### src/rtl/sd_cmd_pkg.sv
`default_nettype none
// ============================================================================
// Module  : sd_cmd_pkg
// Brief   : Shared types and constants for the SD command-layer controller.
// Rev     : 1.0
// ============================================================================
package sd_cmd_pkg;

    typedef enum logic [2:0] {
        IDLE      = 3'd0,
        CRC       = 3'd1,
        SEND      = 3'd2,
        WAIT_RESP = 3'd3,
        ACK       = 3'd4,
        DONE      = 3'd5
    } state_t;

    localparam logic [6:0] c_CRC7_POLY = 7'h09;

    localparam int c_INDEX_W = 6;
    localparam int c_ARG_W   = 32;
    localparam int c_RESP_W  = 38;
    localparam int c_FRAME_W = 48;
    localparam int c_HDR_W   = 40;

    localparam logic c_START_BIT    = 1'b0;
    localparam logic c_TRANSMIT_BIT = 1'b1;
    localparam logic c_END_BIT      = 1'b1;

endpackage
`default_nettype wire

### src/rtl/sd_crc7.sv
`default_nettype none
// ============================================================================
// Module  : sd_crc7
// Brief   : Serial CRC7 (x^7 + x^3 + 1), one message bit per enabled clock.
// Rev     : 1.0
// ============================================================================
module sd_crc7
    import sd_cmd_pkg::*;
(
    input  logic       i_clk,
    input  logic       i_rst,
    input  logic       i_clear,
    input  logic       i_en,
    input  logic       i_bit,
    output logic [6:0] o_crc
);

    logic [6:0] r_crc;
    logic       w_fb;

    assign w_fb  = i_bit ^ r_crc[6];
    assign o_crc = r_crc;

    always_ff @(posedge i_clk or posedge i_rst) begin
        if (i_rst) begin
            r_crc <= 7'h00;
        end else if (i_clear) begin
            r_crc <= 7'h00;
        end else if (i_en) begin
            r_crc <= {r_crc[5:0], 1'b0} ^ (w_fb ? c_CRC7_POLY : 7'h00);
        end
    end

endmodule
`default_nettype wire

### src/rtl/sd_cmd_master.sv
`default_nettype none
// ============================================================================
// Module  : sd_cmd_master
// Brief   : SD host command layer: frame build + CRC7, PHY handshake, response wait.
// Rev     : 1.0
// ============================================================================
module sd_cmd_master
    import sd_cmd_pkg::*;
#(
    parameter int TIMEOUT_CYCLES = 64,
    parameter int TIMEOUT_W      = 7
) (
    input  logic        iClock_host,
    input  logic        iReset,
    input  logic        iNew_command,
    input  logic [5:0]  iCmd_index,
    input  logic [31:0] iCmd_argument,
    input  logic        iResp_none,
    output logic        oBusy,
    output logic [47:0] oCmd_frame,
    output logic        oStrobe_out,
    input  logic        iAck_in,
    input  logic        iStrobe_in,
    input  logic [37:0] iResponse,
    output logic        oAck_out,
    output logic        oCommand_complete,
    output logic [37:0] oResponse,
    output logic        oTimeout_error,
    output logic        oIndex_error
);

    state_t                 r_state;
    state_t                 w_next;
    logic                   r_new_prev;
    logic [5:0]             r_index;
    logic [31:0]            r_arg;
    logic                   r_resp_none;
    logic [5:0]             r_bit_cnt;
    logic [TIMEOUT_W-1:0]   r_tcnt;
    logic                   r_frame_vld;
    logic [37:0]            r_response;
    logic                   r_timeout_err;
    logic                   r_index_err;

    logic                   w_accept;
    logic [c_HDR_W-1:0]     w_hdr;
    logic                   w_crc_bit;
    logic                   w_crc_last;
    logic                   w_tlast;
    logic [6:0]             w_crc;

    assign w_accept   = iNew_command & ~r_new_prev & (r_state == IDLE);
    assign w_hdr      = {c_START_BIT, c_TRANSMIT_BIT, r_index, r_arg};
    assign w_crc_bit  = w_hdr[6'd39 - r_bit_cnt];
    assign w_crc_last = (r_bit_cnt == 6'd39);
    assign w_tlast    = (r_tcnt == TIMEOUT_W'(TIMEOUT_CYCLES - 1));

    sd_crc7 u_crc7 (
        .i_clk   (iClock_host),
        .i_rst   (iReset),
        .i_clear (w_accept),
        .i_en    (r_state == CRC),
        .i_bit   (w_crc_bit),
        .o_crc   (w_crc)
    );

    always_ff @(posedge iClock_host or posedge iReset) begin
        if (iReset) begin
            r_state <= IDLE;
        end else begin
            r_state <= w_next;
        end
    end

    always_comb begin
        w_next = r_state;
        case (r_state)
            IDLE:      if (w_accept) w_next = CRC;
            CRC:       if (w_crc_last) w_next = SEND;
            SEND:      if (iAck_in) w_next = r_resp_none ? DONE : WAIT_RESP;
            WAIT_RESP: begin
                // A strobe on the final timeout cycle still counts as a response.
                if (iStrobe_in)   w_next = ACK;
                else if (w_tlast) w_next = DONE;
            end
            ACK:       w_next = DONE;
            DONE:      w_next = IDLE;
            default:   w_next = IDLE;
        endcase
    end

    always_ff @(posedge iClock_host or posedge iReset) begin
        if (iReset) begin
            r_new_prev    <= 1'b0;
            r_index       <= 6'd0;
            r_arg         <= 32'd0;
            r_resp_none   <= 1'b0;
            r_bit_cnt     <= 6'd0;
            r_tcnt        <= '0;
            r_frame_vld   <= 1'b0;
            r_response    <= 38'd0;
            r_timeout_err <= 1'b0;
            r_index_err   <= 1'b0;
        end else begin
            r_new_prev <= iNew_command;
            case (r_state)
                IDLE: begin
                    if (w_accept) begin
                        r_index       <= iCmd_index;
                        r_arg         <= iCmd_argument;
                        r_resp_none   <= iResp_none;
                        r_bit_cnt     <= 6'd0;
                        r_frame_vld   <= 1'b0;
                        r_response    <= 38'd0;
                        r_timeout_err <= 1'b0;
                        r_index_err   <= 1'b0;
                    end
                end
                CRC: begin
                    r_bit_cnt <= r_bit_cnt + 6'd1;
                    if (w_crc_last) r_frame_vld <= 1'b1;
                end
                SEND: begin
                    if (iAck_in) r_tcnt <= '0;
                end
                WAIT_RESP: begin
                    if (iStrobe_in) begin
                        r_response  <= iResponse;
                        r_index_err <= (iResponse[37:32] != r_index);
                    end else if (w_tlast) begin
                        r_timeout_err <= 1'b1;
                    end else begin
                        r_tcnt <= r_tcnt + TIMEOUT_W'(1);
                    end
                end
                default: ;
            endcase
        end
    end

    // The CRC register stops advancing after the last header bit, so the frame stays stable in SEND.
    assign oCmd_frame        = r_frame_vld ? {w_hdr, w_crc, c_END_BIT} : 48'd0;
    assign oBusy             = (r_state != IDLE);
    assign oStrobe_out       = (r_state == SEND);
    assign oAck_out          = (r_state == ACK);
    assign oCommand_complete = (r_state == DONE);
    assign oResponse         = r_response;
    assign oTimeout_error    = r_timeout_err;
    assign oIndex_error      = r_index_err;

endmodule
`default_nettype wire

### config.mk
export PLATFORM = ihp-sg13g2
export DESIGN_NAME = sd_cmd_master
export DESIGN_NICKNAME = d
export VERILOG_FILES = /design/src/rtl/sd_cmd_pkg.sv /design/src/rtl/sd_crc7.sv /design/src/rtl/sd_cmd_master.sv
export SDC_FILE = /design/constraint.sdc
export NUM_CORES = 1
export LEC_CHECK = 0
export ABC_AREA = 1
export BUFFER_PORTS_ARGS = -buffer_cell sg13g2_buf_2
export CORE_MARGIN = 18
export CORE_UTILIZATION = 40
export CTS_CLUSTER_SIZE = 6
export DETAILED_ROUTE_END_ITERATION = 7
export PLACE_DENSITY = 0.63
export SYNTH_ARGS = -nofsm -noshare
export SYNTH_HDL_FRONTEND = slang
export SYNTH_SLANG_ARGS = --single-unit
### constraint.sdc
create_clock -name iClock_host -period 2.45 [get_ports iClock_host]
set_input_delay 0.245 -clock iClock_host [delete_from_list [all_inputs] [get_ports iClock_host]]
set_output_delay 0.245 -clock iClock_host [all_outputs]
set_load 0.1 [all_outputs]
# [Word level (Yosys, flattened, before mapping)]
# Cells that the tools add are included.
# Widths: inputs -> output; s select.
[op_classes] addsub=3 n_lt_le_gt_ge=1 eq_ne=16 mux=30 bitwise_logic=5 n_reduce_logical=13
[op_table] op="$mux 38" count=2
[op_table] op="$pmux 38 s2" count=1
[op_table] op="$mux 47" count=1
[op_table] op="$mux 7" count=5
[op_table] op="$mux 3" count=6
[op_table] op="$pmux 3 s5" count=1
[op_table] op="$pmux 7 s2" count=1
[op_table] op="$pmux 6 s2" count=1
[op_table] op="$reduce_and 4->1" count=3
[op_table] op="$ne 2x2->1 const B" count=5
[op_table] op="$reduce_bool 2->1" count=4
[op_table] op="$add 7x1->7 const B" count=1
[op_table] op="$eq 7x6->1 const B" count=1
[op_table] op="$lt 6x7->1 const B" count=1
[op_table] op="$xor 7x7->7" count=1
[op_table] op="$add 6x1->6 const B" count=1
[op_table] op="$bmux 1 s6" count=1
[op_table] op="$eq 3x2->1 const B" count=2
[op_table] op="$eq 3x3->1 const B" count=2
[op_table] op="$eq 6x6->1 const B" count=1
[op_table] op="$mux 1" count=6
[op_table] op="$mux 6" count=1
[op_table] op="$ne 6x6->1" count=1
[op_table] op="$pmux 1 s2" count=3
[op_table] op="other kinds (12)" count=16
[word_totals] reg_bits=104 in_bits=82 output_inout_bits=92 elab_cells=80

# [Longest topological paths before layout]
# Gate-level depths: netlist (run 1).
[logic_depth] ltp_word=8 ltp_mapped=15 depth_no_buf=14

# [Hierarchy]
# From an unflattened synthesis (run 1), not the netlist that was laid out.
[hier_totals] cells_unflattened=651 area_unflattened_um2=9565.5
[by_module_without_submodules] mod="sd_cmd_master" instances=1 cells_per_inst=613 area_per_inst_um2=8979.4
[by_module_without_submodules] mod="sd_crc7" instances=1 cells_per_inst=38 area_per_inst_um2=586.1

# [Worst setup path before layout (run 1)]
# Ideal clock, no wire load.
[synth_timing] path_kind="flip-flop to flip-flop" startpoint="register r_state[2]" endpoint="register r_state[2]" setup_ns=0.126 t_arrival_ns=1.461 required_ns=2.324 path_slack_ns=0.863 path_stages_with_launch=6 synth_period_minus_slack_ns=1.587 path_cell_list="dfrbpq_1 -> buf_8 -> inv_1 -> nor3_1 -> a21oi_1 -> nor2_1"
[synth_via] word_cells_on_any_way=12 cone_classes="eq/ne (8); mux (1); bitwise (1); reduce/logical (2)"
[synth_rtl] element="start: declaration" line_no="sd_cmd_master.sv:32" source="state_t r_state;"
[synth_rtl] element="start signal: assignment" line_no="sd_cmd_master.sv:71" source="r_state <= w_next;"
[synth_rtl] element="$eq 3x3->1"
[synth_rtl] element="via oAck_out" line_no="sd_cmd_master.sv:25" source="output logic oAck_out,"
[synth_rtl] element="$pmux 3 s5" line_no="sd_cmd_master.sv:77" source="case (r_state)"
# The timed path passes the listed nets, and every way through them passes these cells.
# A chain may end at the register's enable or synchronous reset.

# [Worst setup path after layout (run 1)]
[layout_timing] startpoint="register r_state[1]" endpoint="register r_response[14], in the netlist oResponse[14]"
[layout_via] elab_chain_len=4 word_cells_on_any_way=8 cone_classes="eq/ne (3); mux (1); bitwise (1); reduce/logical (3)"
[layout_lines] element="$logic_not 3->1" line_no="sd_cmd_master.sv:52, sd_cmd_master.sv:106"
[layout_lines] element="$and 1x1->1" line_no="sd_cmd_master.sv:52" source="assign w_accept = iNew_command & ~r_new_prev & (r_state == IDLE);"
[layout_lines] element="$ne 2x1->1 (no line)"
[layout_lines] element="$reduce_and 3->1 (no line)"
[layout_lines] element="end signal: assignment" line_no="sd_cmd_master.sv:128" source="r_response <= iResponse;"
[layout_lines] element="end: declaration" line_no="sd_cmd_master.sv:41" source="logic [37:0] r_response;"
# Several ways; a longest one is shown, not always the timed one.

==> impl_metrics.env, run 1 <==
export IMPL_wl_metal4_um=204
export IMPL_rsz0062_at_grt="false"
export IMPL_cts_sinks=104
export IMPL_wirelength_um=20700
export IMPL_core_area_um2=23200
export IMPL_num_antenna_cells=0
export IMPL_antenna_left=0
export IMPL_drive_gt1_frac=0.243
export IMPL_fanout_violations=1
export IMPL_place_congestion=0.549
export IMPL_antenna_found_initial=0
export IMPL_grt_pass1_wl_um=32000
export IMPL_synth_seq_area_share=0.541
export IMPL_worstMarginPinSlew_ns=0.401
export IMPL_max_clock_freq_mhz=574
export IMPL_cts_buffer_depth=2
export IMPL_postCtsHoldBufs=0
export IMPL_post_drt_via_cell_ratio=5.27
export IMPL_status="finished, violations left"
export IMPL_final_cell_mix="173 x buf_2, 137 x inv_1, 129 x nand2_1"
export IMPL_fin_worst_skew_ns=0.00167
export IMPL_clk_latency_ns=0.29
export IMPL_start_kind="flop"
export IMPL_dr_wl_metal3_um=9750
export IMPL_drcViolationCount=0
export IMPL_tapCellCount=0
export IMPL_num_rows=40
export IMPL_hold_viol=0
export IMPL_wl_per_cell_um=24.4
export IMPL_final_nets=924
export IMPL_htreeDepth=4
export IMPL_die_y_um=189
export IMPL_setup_violations=0
export IMPL_stdcell_area_um2=11800
export IMPL_violations="max-fanout violations"
export IMPL_final_util=0.510
export IMPL_synth_avg_cell_area_um2=14.9
export IMPL_design_die_area_um2=35900
export IMPL_wl_metal2_um=10800
export IMPL_cap_violations=0
export IMPL_cts_tree="built"
export IMPL_post_route_period_util=0.711
export IMPL_fin_ws_ns=0.709
export IMPL_final_common_cell="buf_2"
export IMPL_leakagePower_nw=771
export IMPL_path_class="reg -> reg"
export IMPL_relSlewSlack=0.840
export IMPL_initial_core_util=0.407
export IMPL_grt_ovfl_total=0
export IMPL_pwr_density_cell_nw_per_um2=708
export IMPL_fin_setup_tns_ns=0
export IMPL_io_buffers=172
export IMPL_critPathArrivalTime_ns=1.90
export IMPL_ys_ff_latch=104
export IMPL_cp_max_fo=8
export IMPL_period_minus_slack_ns=1.74
export IMPL_end_kind="flop"
export IMPL_track_usage=0.0775
export IMPL_crit_chain="buf_1 > nor3_2 > nand2_1 > inv_1 > nor2_1 > buf_2 > buf_1 > buf_1 > nand2_1 > o21ai_1"
export IMPL_slew_viol_final=0
export IMPL_first_pass_iters=4
export IMPL_cp_slowest_cell="nor2_1"
export IMPL_cts_root_buf="buf_8"
export IMPL_cts_buffers=17
export IMPL_via_count=4466
export IMPL_drt_initial_drc_count=157
export IMPL_crit_top_cell="buf_1"
export IMPL_hpwl_um=17000
export IMPL_clk_pin_slew_ns=0.03
export IMPL_pin_count=174
export IMPL_grt_pass1_vias=4729
export IMPL_synth_cell_type_count=29
export IMPL_min_path_type="in -> reg"
export IMPL_place_ws_ns=0.731
export IMPL_yosys_warnings=1
export IMPL_syn_nets=714
export IMPL_slowest_delay_ns=0.23
export IMPL_cts_setup_buffers=0
export IMPL_postCtsResizedCells=0
export IMPL_fp_dieW_um=189
export IMPL_crit_required_ns=2.61
export IMPL_grt_max_degree=17
export IMPL_peakVddDrop_uv=13600
export IMPL_syn_inst=632
export IMPL_syn_to_final_growth_pct=25.5
export IMPL_netlist_area_um2=9410
export IMPL_dpl_cell_area_um2=11000
==> critical path, delay by kind of cell, from the launching register on <==
family                 cells  cell delay, ns
AND/OR/NAND/NOR            4            0.52
flip-flops                 1            0.22
AO/OA/AOI/OAI              1            0.04
buffers and inverters      5            0.83
==> power by group <==
part / internal [mW] / switching [mW]
Sequential: 3.36 / 0.363
Clock: 0.986 / 0.492
Combinational: 0.802 / 2.36
Total: 5.15 / 3.22
==> flip-flops by register name, indices dropped and copies added, names as in the netlist <==
register	flops
oResponse	38
r_arg	32
r_tcnt	7
u_crc7.o_crc	7
r_bit_cnt	6
r_index	6
r_state	3
oIndex_error	1
oTimeout_error	1
r_frame_vld	1
r_new_prev	1
r_resp_none	1
==> layer usage <==
metal | up-vias | share of wire | GRT usage
Metal2 | 1972 | 0.52 | 0.187
Metal3 | 45 | 0.47 | 0.130
Metal5 | - | 0 | 0
Metal1 | 2449 | - | -
Metal4 | 0 | 0.0098 | 0
==> Yosys cell counts, drive strengths merged <==
master / n / area [um2]
a21oi: 39 / 359
and2: 1 / 9.07
tielo: 1 / 7.26
nand2: 132 / 969
mux2: 24 / 435
nor3: 16 / 167
nor2b: 5 / 45.4
o21ai: 53 / 481
nor2: 52 / 396
inv: 133 / 735
a22oi: 2 / 21.7
nor4: 1 / 10.9
nand3: 28 / 254
a21o: 2 / 25.4
a221oi: 1 / 14.5
buf: 32 / 325
dfrbpq: 104 / 5090
nand2b: 4 / 36.3
nand4: 1 / 10.9
xor2: 1 / 14.5
==> worst paths after layout <==
check | cells after the start | start | end | slack, ns
hold reg to reg | 2 | r_tcnt[6]$_DFFE_PP0P_ | r_tcnt[6]$_DFFE_PP0P_ | 0.28
setup reg to reg | 10 | r_state[1]$_DFFE_PP0P_ | oResponse[14]$_DFFE_PP0P_ | 0.71
setup / recovery | 10 | r_state[1]$_DFFE_PP0P_ | oResponse[14]$_DFFE_PP0P_ | 0.71
max in group asynchronous | 5 | iReset | oResponse[17]$_DFFE_PP0P_ | 1.44
min in group asynchronous | 3 | iReset | u_crc7.o_crc[3]$_DFFE_PP0P_ | 0.50
hold / removal | 1 | iNew_command | r_new_prev$_DFF_PP0_ | 0.04
==> stage by stage <==
stage | instances | hold slack, ns | power [mW]
after floorplan | 632 | 0.255 | 6.21
after CTS | 848 | 0.0306 | 8.41
final | 848 | 0.0431 | 8.36
after global placement | 823 | 0.270 | 6.87
after detailed placement | 823 | 0.272 | 6.91
after global routing | 848 | 0.0209 | 8.74
==> cell families (layout without fill, tap and decap cells) <==
| group | after synthesis | count (layout) | share of synthesized area |
|---|---|---|---|
| buffers and inverters | 165 | 381 | 0.113 |
| multiplexers | 24 | 24 | 0.0463 |
| XOR/XNOR | 1 | 1 | 0.00154 |
| other | 1 | 1 | 0.000771 |
| AO/OA/AOI/OAI | 97 | 97 | 0.0958 |
| AND/OR/NAND/NOR | 240 | 240 | 0.202 |
| flip-flops | 104 | 104 | 0.541 |
==> final cells by class <==
class | count | area, um2
Sequential cell | 104 | 5090
Multi-Input combinational cell | 362 | 3250
Clock buffer | 17 | 749
Clock inverter | 8 | 43.5
Timing Repair Buffer | 223 | 1930
Fill cell | 1392 | 11300
Tie cell | 1 | 7.26
Inverter | 133 | 735
Power figures use the tool's default switching activity.
==> run 2, diff against run 1 <==
PLACE_DENSITY = 0.66   (was 0.63)
clock period = 1.5 ns   (was 2.45 ns; I/O delays follow)
==> run 2 against run 1 <==
  * The flow still finishes with violations (max-fanout violations)
  * Worst setup slack lost 0.55 ns
  * Routed wire length rose by 0.88%
  * Clock skew increased by 0.0032 ns
  * Cell area is 1.5% higher
  * Via count is 0.36% higher
  * Sequential cell count unchanged
  * First-iteration DRC count fell by 14%
  * Global-route usage about the same
  * Hold slack lost 0.011 ns
  * Core utilization increased by 0.74 points
==> impl_metrics.env, run 2 (synthesized netlist as in run 1, its figures left out) <==
export IMPL_cp_max_fo=7
export IMPL_die_y_um=189
export IMPL_grt_pass1_vias=4674
export IMPL_drive_gt1_frac=0.251
export IMPL_clk_latency_ns=0.29
export IMPL_final_common_cell="buf_2"
export IMPL_max_clock_freq_mhz=747
export IMPL_htreeDepth=4
export IMPL_io_buffers=172
export IMPL_syn_to_final_growth_pct=27.3
export IMPL_min_path_type="in -> reg"
export IMPL_crit_start="r_bit_cnt[0]$_DFFE_PP0P_"
export IMPL_wl_metal4_um=204
export IMPL_status="finished, violations left"
export IMPL_num_antenna_cells=0
export IMPL_cts_tree="built"
export IMPL_slew_viol_final=0
export IMPL_wl_metal2_um=10600
export IMPL_first_pass_iters=4
export IMPL_cts_root_buf="buf_8"
export IMPL_worstHoldStart="iResponse[18]"
export IMPL_fin_worst_skew_ns=0.00482
export IMPL_track_usage=0.0777
export IMPL_post_drt_via_cell_ratio=5.19
export IMPL_drcViolationCount=0
export IMPL_period_minus_slack_ns=1.34
export IMPL_final_cell_mix="179 x buf_2, 136 x inv_1, 129 x nand2_1"
export IMPL_grt_ovfl_total=0
export IMPL_drt_initial_drc_count=135
export IMPL_pin_count=174
export IMPL_rsz0062_at_grt="false"
export IMPL_setup_violations=0
export IMPL_end_kind="flop"
export IMPL_multi_input_comb_area_um2=3260
export IMPL_r2r_start="r_bit_cnt[0]$_DFFE_PP0P_"
export IMPL_wl_per_cell_um=24.2
export IMPL_whs_path_depth=3
export IMPL_grt_pass1_wl_um=31900
export IMPL_r2r_end="u_crc7.o_crc[3]$_DFFE_PP0P_"
export IMPL_cap_violations=0
export IMPL_relSlewSlack=0.873
export IMPL_post_route_period_util=0.893
export IMPL_final_seq_area_um2=5100
export IMPL_crit_required_ns=1.68
export IMPL_r2r_slack_ns=0.16
export IMPL_antenna_found_initial=0
export IMPL_ff2ff_path_depth=11
export IMPL_stdcell_area_um2=12000
export IMPL_dpl_cell_area_um2=11200
export IMPL_cts_buffers=17
export IMPL_cts_buffer_depth=2
export IMPL_final_nets=939
export IMPL_antenna_left=0
export IMPL_cts_sinks=104
export IMPL_path_class="reg -> reg"
export IMPL_path_buf_inv=1
export IMPL_clk_pin_slew_ns=0.03
export IMPL_dr_wl_metal3_um=10100
export IMPL_tapCellCount=0
export IMPL_fillCellCount=1341
export IMPL_hold_viol=0
export IMPL_core_area_um2=23200
export IMPL_fin_setup_tns_ns=0
export IMPL_cp_top_family="simple AND/OR/NAND/NOR gates"
export IMPL_hold_path_end="oResponse[18]$_DFFE_PP0P_"
export IMPL_fp_dieW_um=189
export IMPL_peakVddDrop_uv=32900
export IMPL_initial_core_util=0.407
export IMPL_place_congestion=0.555
export IMPL_crit_top_cell="nand2_1"
export IMPL_hpwl_um=17200
export IMPL_critPathArrivalTime_ns=1.51
export IMPL_start_kind="flop"
export IMPL_cp_slowest_cell="dfrbpq_1"
export IMPL_pwr_density_cell_nw_per_um2=1150
export IMPL_num_rows=40
export IMPL_violations="max-fanout violations"
export IMPL_design_die_area_um2=35900
export IMPL_fanout_violations=1
export IMPL_worstMarginPinSlew_ns=0.318
export IMPL_leakagePower_nw=771
export IMPL_slowest_delay_ns=0.27
export IMPL_via_count=4482
export IMPL_grt_max_degree=17
export IMPL_crit_chain="nand2_1 > inv_1 > nand2_1 > nand3_1 > nand3_1 > a21oi_2 > nand2_1 > nand2_1 > nand3_1 > nand3_1 > nand2_1"
export IMPL_largest_register_ffs=38
export IMPL_wirelength_um=20900
run 2: cell types whose count changed in the layout (fill, tap and decap cells not counted):
cell and delta:
buf_1 +6, buf_2 +6, buf_8 +2, dfrbpq_1 -1, dfrbpq_2 +1, dlygate4sd3_1 +1
inv_1 -1, inv_2 +1, nor3_1 -1, nor3_2 +1
run 2: where the power goes:
group	internal, mW	switching, mW
sequential	5.49	0.595
clock	1.61	0.818
combinational	1.36	3.86
total	8.45	5.27
run 2: metal layers:
| metal | track usage | vias to the layer above | share of wire |
|---|---|---|---|
| Metal2 | 0.183 | 1963 | 0.51 |
| Metal3 | 0.133 | 27 | 0.48 |
| Metal4 | 0 | 4 | 0.0098 |
| Metal5 | 0 | - | 0.00081 |
| Metal1 | - | 2488 | - |
run 2: worst reg2reg max path, stage by stage (launching register included):
cell      delay [ns]
dfrbpq_1        0.27
nand2_1         0.14
inv_1           0.13
nand2_1         0.07
nand3_1         0.06
nand3_1         0.13
a21oi_2         0.12
nand2_1         0.08
nand2_1         0.06
nand3_1         0.07
nand3_1         0.05
nand2_1         0.05
run 2: area by class of cell:
| cell class | instances | area share |
|---|---|---|
| clock buffers | 17 | 0.0625 |
| clock inverters | 8 | 0.00363 |
| inverters | 133 | 0.0615 |
| multi-input cells | 362 | 0.272 |
| flip-flops and latches | 104 | 0.425 |
| tie cells | 1 | 0.000606 |
| repair buffers | 238 | 0.175 |
run 2: what timing repair did:
action,4_1_cts,5_1_grt
setup buffers,0,0
setup endpoints to repair,0,5
hold endpoints to repair,1,0
resized for setup,0,4
hold buffers,1,0
run 2: stage by stage:
stage	std cells	hold WS, ns	setup WS, ns	util	power (mW)
4_1_cts	863	0.0119	0.0525	0.517	13.8
3_3_place_gp	837	0.249	0.176	0.482	11.3
5_1_grt	863	0.00702	0.00249	0.518	14.4
3_5_place_dp	837	0.249	0.152	0.482	11.3
6_report	863	0.0320	0.161	0.518	13.7
2_1_floorplan	632	0.182	0.118	-	10.1
run 2: worst max path at each step:
stage	cells after the start	slack (ns)	end
after floorplan	2	0.12	oCommand_complete
after global placement	12	0.18	u_crc7.o_crc[3]$_DFFE_PP0P_
after detailed placement	12	0.15	u_crc7.o_crc[3]$_DFFE_PP0P_
after CTS	5	0.05	oCmd_frame[31]
after global routing	11	0.002	u_crc7.o_crc[3]$_DFFE_PP0P_
final	11	0.16	u_crc7.o_crc[3]$_DFFE_PP0P_
==> run 3, diff against run 2 <==
ABC_AREA = not set   (was 1)
==> run 3 against run 2 <==
  * The flow still finishes with violations (max-fanout violations)
  * Sequential cell count is the same
  * Register-to-register slack lost 0.03 ns
  * Global-route usage shrank 0.25 points
  * Cell count shrank 21%
  * Power grew 0.23%
  * Critical path depth shrank 3
  * Cell area shrank 1.1%
  * Synthesized area shrank 5.2%
  * Sequential share of layout area grew 0.48 points
  * Via count shrank 13%
  * Critical path type unchanged
==> impl_metrics.env, run 3 <==
export IMPL_status="finished, violations left"
export IMPL_violations="max-fanout violations"
export IMPL_post_drt_via_cell_ratio=5.72
export IMPL_final_util=0.540
export IMPL_worstHoldStart="iCmd_argument[3]"
export IMPL_design_die_area_um2=34300
export IMPL_start_kind="flop"
export IMPL_leakagePower_nw=728
export IMPL_cts_buffers=17
export IMPL_final_cell_mix="164 x buf_2, 102 x dfrbpq_1, 60 x inv_1"
export IMPL_synth_common_cells="104 x dfrbpq_1, 53 x inv_1, 49 x and2_1, 47 x a22oi_1, 44 x mux2_1"
export IMPL_dr_wl_metal3_um=8770
export IMPL_place_ws_ns=0.0851
export IMPL_antenna_found_initial=0
export IMPL_p_switching_mw=4.96
export IMPL_grt_pass1_wl_um=29600
export IMPL_max_clock_freq_mhz=732
export IMPL_syn_nets=540
export IMPL_fanout_violations=1
export IMPL_cts_sinks=104
export IMPL_grt_max_degree=17
export IMPL_whs_ns=0.0497
export IMPL_rsz0062_at_grt="false"
export IMPL_htreeDepth=4
export IMPL_synth_comb_area_leader="simple AND/OR/NAND/NOR gates"
export IMPL_clk_pin_slew_ns=0.03
export IMPL_synth_seq_area_share=0.571
export IMPL_relSlewSlack=0.888
export IMPL_crit_chain="buf_1 > nor2b_1 > a22oi_1 > a21o_1 > o21ai_1 > o21ai_1 > xor2_1 > o21ai_1"
export IMPL_worstMarginPinSlew_ns=0.280
export IMPL_pin_count=174
export IMPL_ys_ff_latch=104
export IMPL_wirelength_um=19300
export IMPL_whs_path_depth=2
export IMPL_fin_ws_ns=0.134
export IMPL_dpl_cell_area_um2=11000
export IMPL_die_y_um=185
export IMPL_largest_register_ffs=38
export IMPL_swShare=0.361
export IMPL_num_rows=39
export IMPL_syn_to_final_growth_pct=32.9
export IMPL_tapCellCount=0
export IMPL_grt_pass1_vias=4279
export IMPL_pwr_share_comb=0.389
export IMPL_cp_top_family="compound AO/OA/AOI/OAI gates"
export IMPL_r2r_start="r_bit_cnt[1]$_DFFE_PP0P_"
export IMPL_cts_tree="built"
export IMPL_crit_top_cell="o21ai_1"
export IMPL_path_class="reg -> reg"
export IMPL_initial_core_util=0.407
export IMPL_netlist_area_um2=8920
export IMPL_wl_per_cell_um=28.4
export IMPL_synth_mux_area_frac=0.115
export IMPL_cts_root_buf="buf_8"
export IMPL_final_nets=756
export IMPL_synth_compound_area_frac=0.0771
export IMPL_hold_path_end="r_arg[3]$_DFFE_PP0P_"
export IMPL_grt_ovfl_total=0
export IMPL_cts_buffer_depth=2
export IMPL_place_congestion=0.555
export IMPL_seq_power_share=0.436
export IMPL_crit_required_ns=1.65
export IMPL_r2r_slack_ns=0.13
export IMPL_pwr_density_cell_nw_per_um2=1160
export IMPL_track_usage=0.0752
export IMPL_synth_cell_type_count=33
export IMPL_antenna_left=0
export IMPL_ff2ff_path_depth=8
export IMPL_num_antenna_cells=0
export IMPL_via_count=3892
export IMPL_synthTopCellsByArea="dfrbpq_1 57%, mux2_1 9.0%, a22oi_1 5.7%"
export IMPL_yosys_most_used_dff="dfrbpq_1"
export IMPL_wl_metal4_um=327
export IMPL_first_pass_iters=4
export IMPL_peakVddDrop_uv=14300
export IMPL_fp_dieW_um=185
export IMPL_path_buf_inv=1
export IMPL_drcViolationCount=0
export IMPL_io_buffers=172
export IMPL_core_area_um2=21900
export IMPL_wl_metal2_um=10200
export IMPL_drt_initial_drc_count=166
export IMPL_slew_viol_final=0
export IMPL_cp_slowest_cell="dfrbpq_2"
export IMPL_clk_latency_ns=0.29
export IMPL_yosys_area_share_simple=0.132
export IMPL_critPathArrivalTime_ns=1.52
export IMPL_stdcell_area_um2=11900
export IMPL_setup_violations=0
export IMPL_period_minus_slack_ns=1.37
export IMPL_yosysMostFrequentCell="dfrbpq_1"
export IMPL_cap_violations=0
export IMPL_synth_xor_area_frac=0.0309
export IMPL_syn_inst=458
export IMPL_fin_worst_skew_ns=0.00497
export IMPL_post_route_period_util=0.911
export IMPL_hpwl_um=16000
export IMPL_final_common_cell="buf_2"
export IMPL_pwr_share_clk=0.175
export IMPL_end_kind="flop"
export IMPL_fin_setup_tns_ns=0
export IMPL_synth_area_leader_cell="dfrbpq_1"
export IMPL_synth_top_area_share=0.571
export IMPL_yosys_warnings=1
export IMPL_min_path_type="in -> reg"
export IMPL_p_int_mw=8.79
export IMPL_r2r_end="u_crc7.o_crc[0]$_DFFE_PP0P_"
export IMPL_slowest_delay_ns=0.25
export IMPL_drive_gt1_frac=0.309
export IMPL_cp_max_fo=8
export IMPL_hold_viol=0
export IMPL_synth_avg_cell_area_um2=19.5
## run 3: cell count changes after synthesis, moves of 9 or more
cell,before,now
a21oi_1,38,4
o21ai_1,53,11
and2_1,1,49
xor2_1,1,10
nor2_1,47,19
nand3_1,28,7
a22oi_1,2,47
mux2_1,24,44
inv_1,129,53
nor3_1,13,4
nand2_1,129,15
xnor2_1,0,9
## run 3: cells by family after synthesis
kind of cell,count (synthesis)
other,1
multiplexers,50
XOR/XNOR,19
AND/OR/NAND/NOR,131
flip-flops,104
AO/OA/AOI/OAI,65
buffers and inverters,88
## run 3: area by class of cell
class	instances	area, um2
clock buffer	17	749
clock inverter	8	43.5
fill	1184	10100
inverter	54	298
multi-input combinational	265	3180
sequential	104	5100
tie	1	7.26
timing repair buffer	231	2480
## run 3: worst max path at each step
| stage | endpoint | slack, ns | from | cells past startpoint |
|---|---|---|---|---|
| final | u_crc7.o_crc[0]$_DFFE_PP0P_ | 0.13 | r_bit_cnt[1]$_DFFE_PP0P_ | 8 |
| after global routing | u_crc7.o_crc[0]$_DFFE_PP0P_ | 0.04 | r_bit_cnt[1]$_DFFE_PP0P_ | 8 |
| after CTS | u_crc7.o_crc[0]$_DFFE_PP0P_ | 0.06 | r_bit_cnt[1]$_DFFE_PP0P_ | 8 |
| after detailed placement | u_crc7.o_crc[0]$_DFFE_PP0P_ | 0.09 | r_bit_cnt[1]$_DFFE_PP0P_ | 8 |
| after global placement | u_crc7.o_crc[0]$_DFFE_PP0P_ | 0.16 | r_bit_cnt[1]$_DFFE_PP0P_ | 8 |
| after floorplan | r_state[2]$_DFFE_PP0P_ | 0.22 | r_state[0]$_DFFE_PP0P_ | 7 |
## run 3: power groups by stage
stage                     Combinational [mW]  Clock, mW  Sequential, mW
after floorplan                         2.93          0            7.16
after global placement                  5.28          0            6.04
after detailed placement                5.35          0            6.05
after CTS                               5.37       2.45            6.02
after global routing                    5.67       2.54            6.13
final                                   5.35       2.41            6.00
## run 3: per-layer routing
layer / up-vias / share of wire / track usage
Metal1: 2065 / - / -
Metal2: 1766 / 0.53 / 0.186
Metal3: 61 / 0.45 / 0.121
Metal4: 0 / 0.017 / 0.00118
Metal5: - / 0 / 0
## run 3: worst reg2reg max path: stages, from the launching register on
cell	delay (ns)
dfrbpq_2	0.25
buf_1	0.16
nor2b_1	0.16
a22oi_1	0.10
a21o_1	0.12
o21ai_1	0.09
o21ai_1	0.12
xor2_1	0.12
o21ai_1	0.10
## run 3: per-stage QoR
stage	power [mW]	instances
after floorplan	10.1	458
after global placement	11.3	650
after detailed placement	11.4	650
after CTS	13.8	676
after global routing	14.3	680
final	13.8	680
## run 3: repair_timing
action,4_1_cts,5_1_grt
hold endpoints to repair,1,0
hold buffers,1,0
resized for setup,0,2
setup buffers,0,4
setup endpoints to repair,0,11
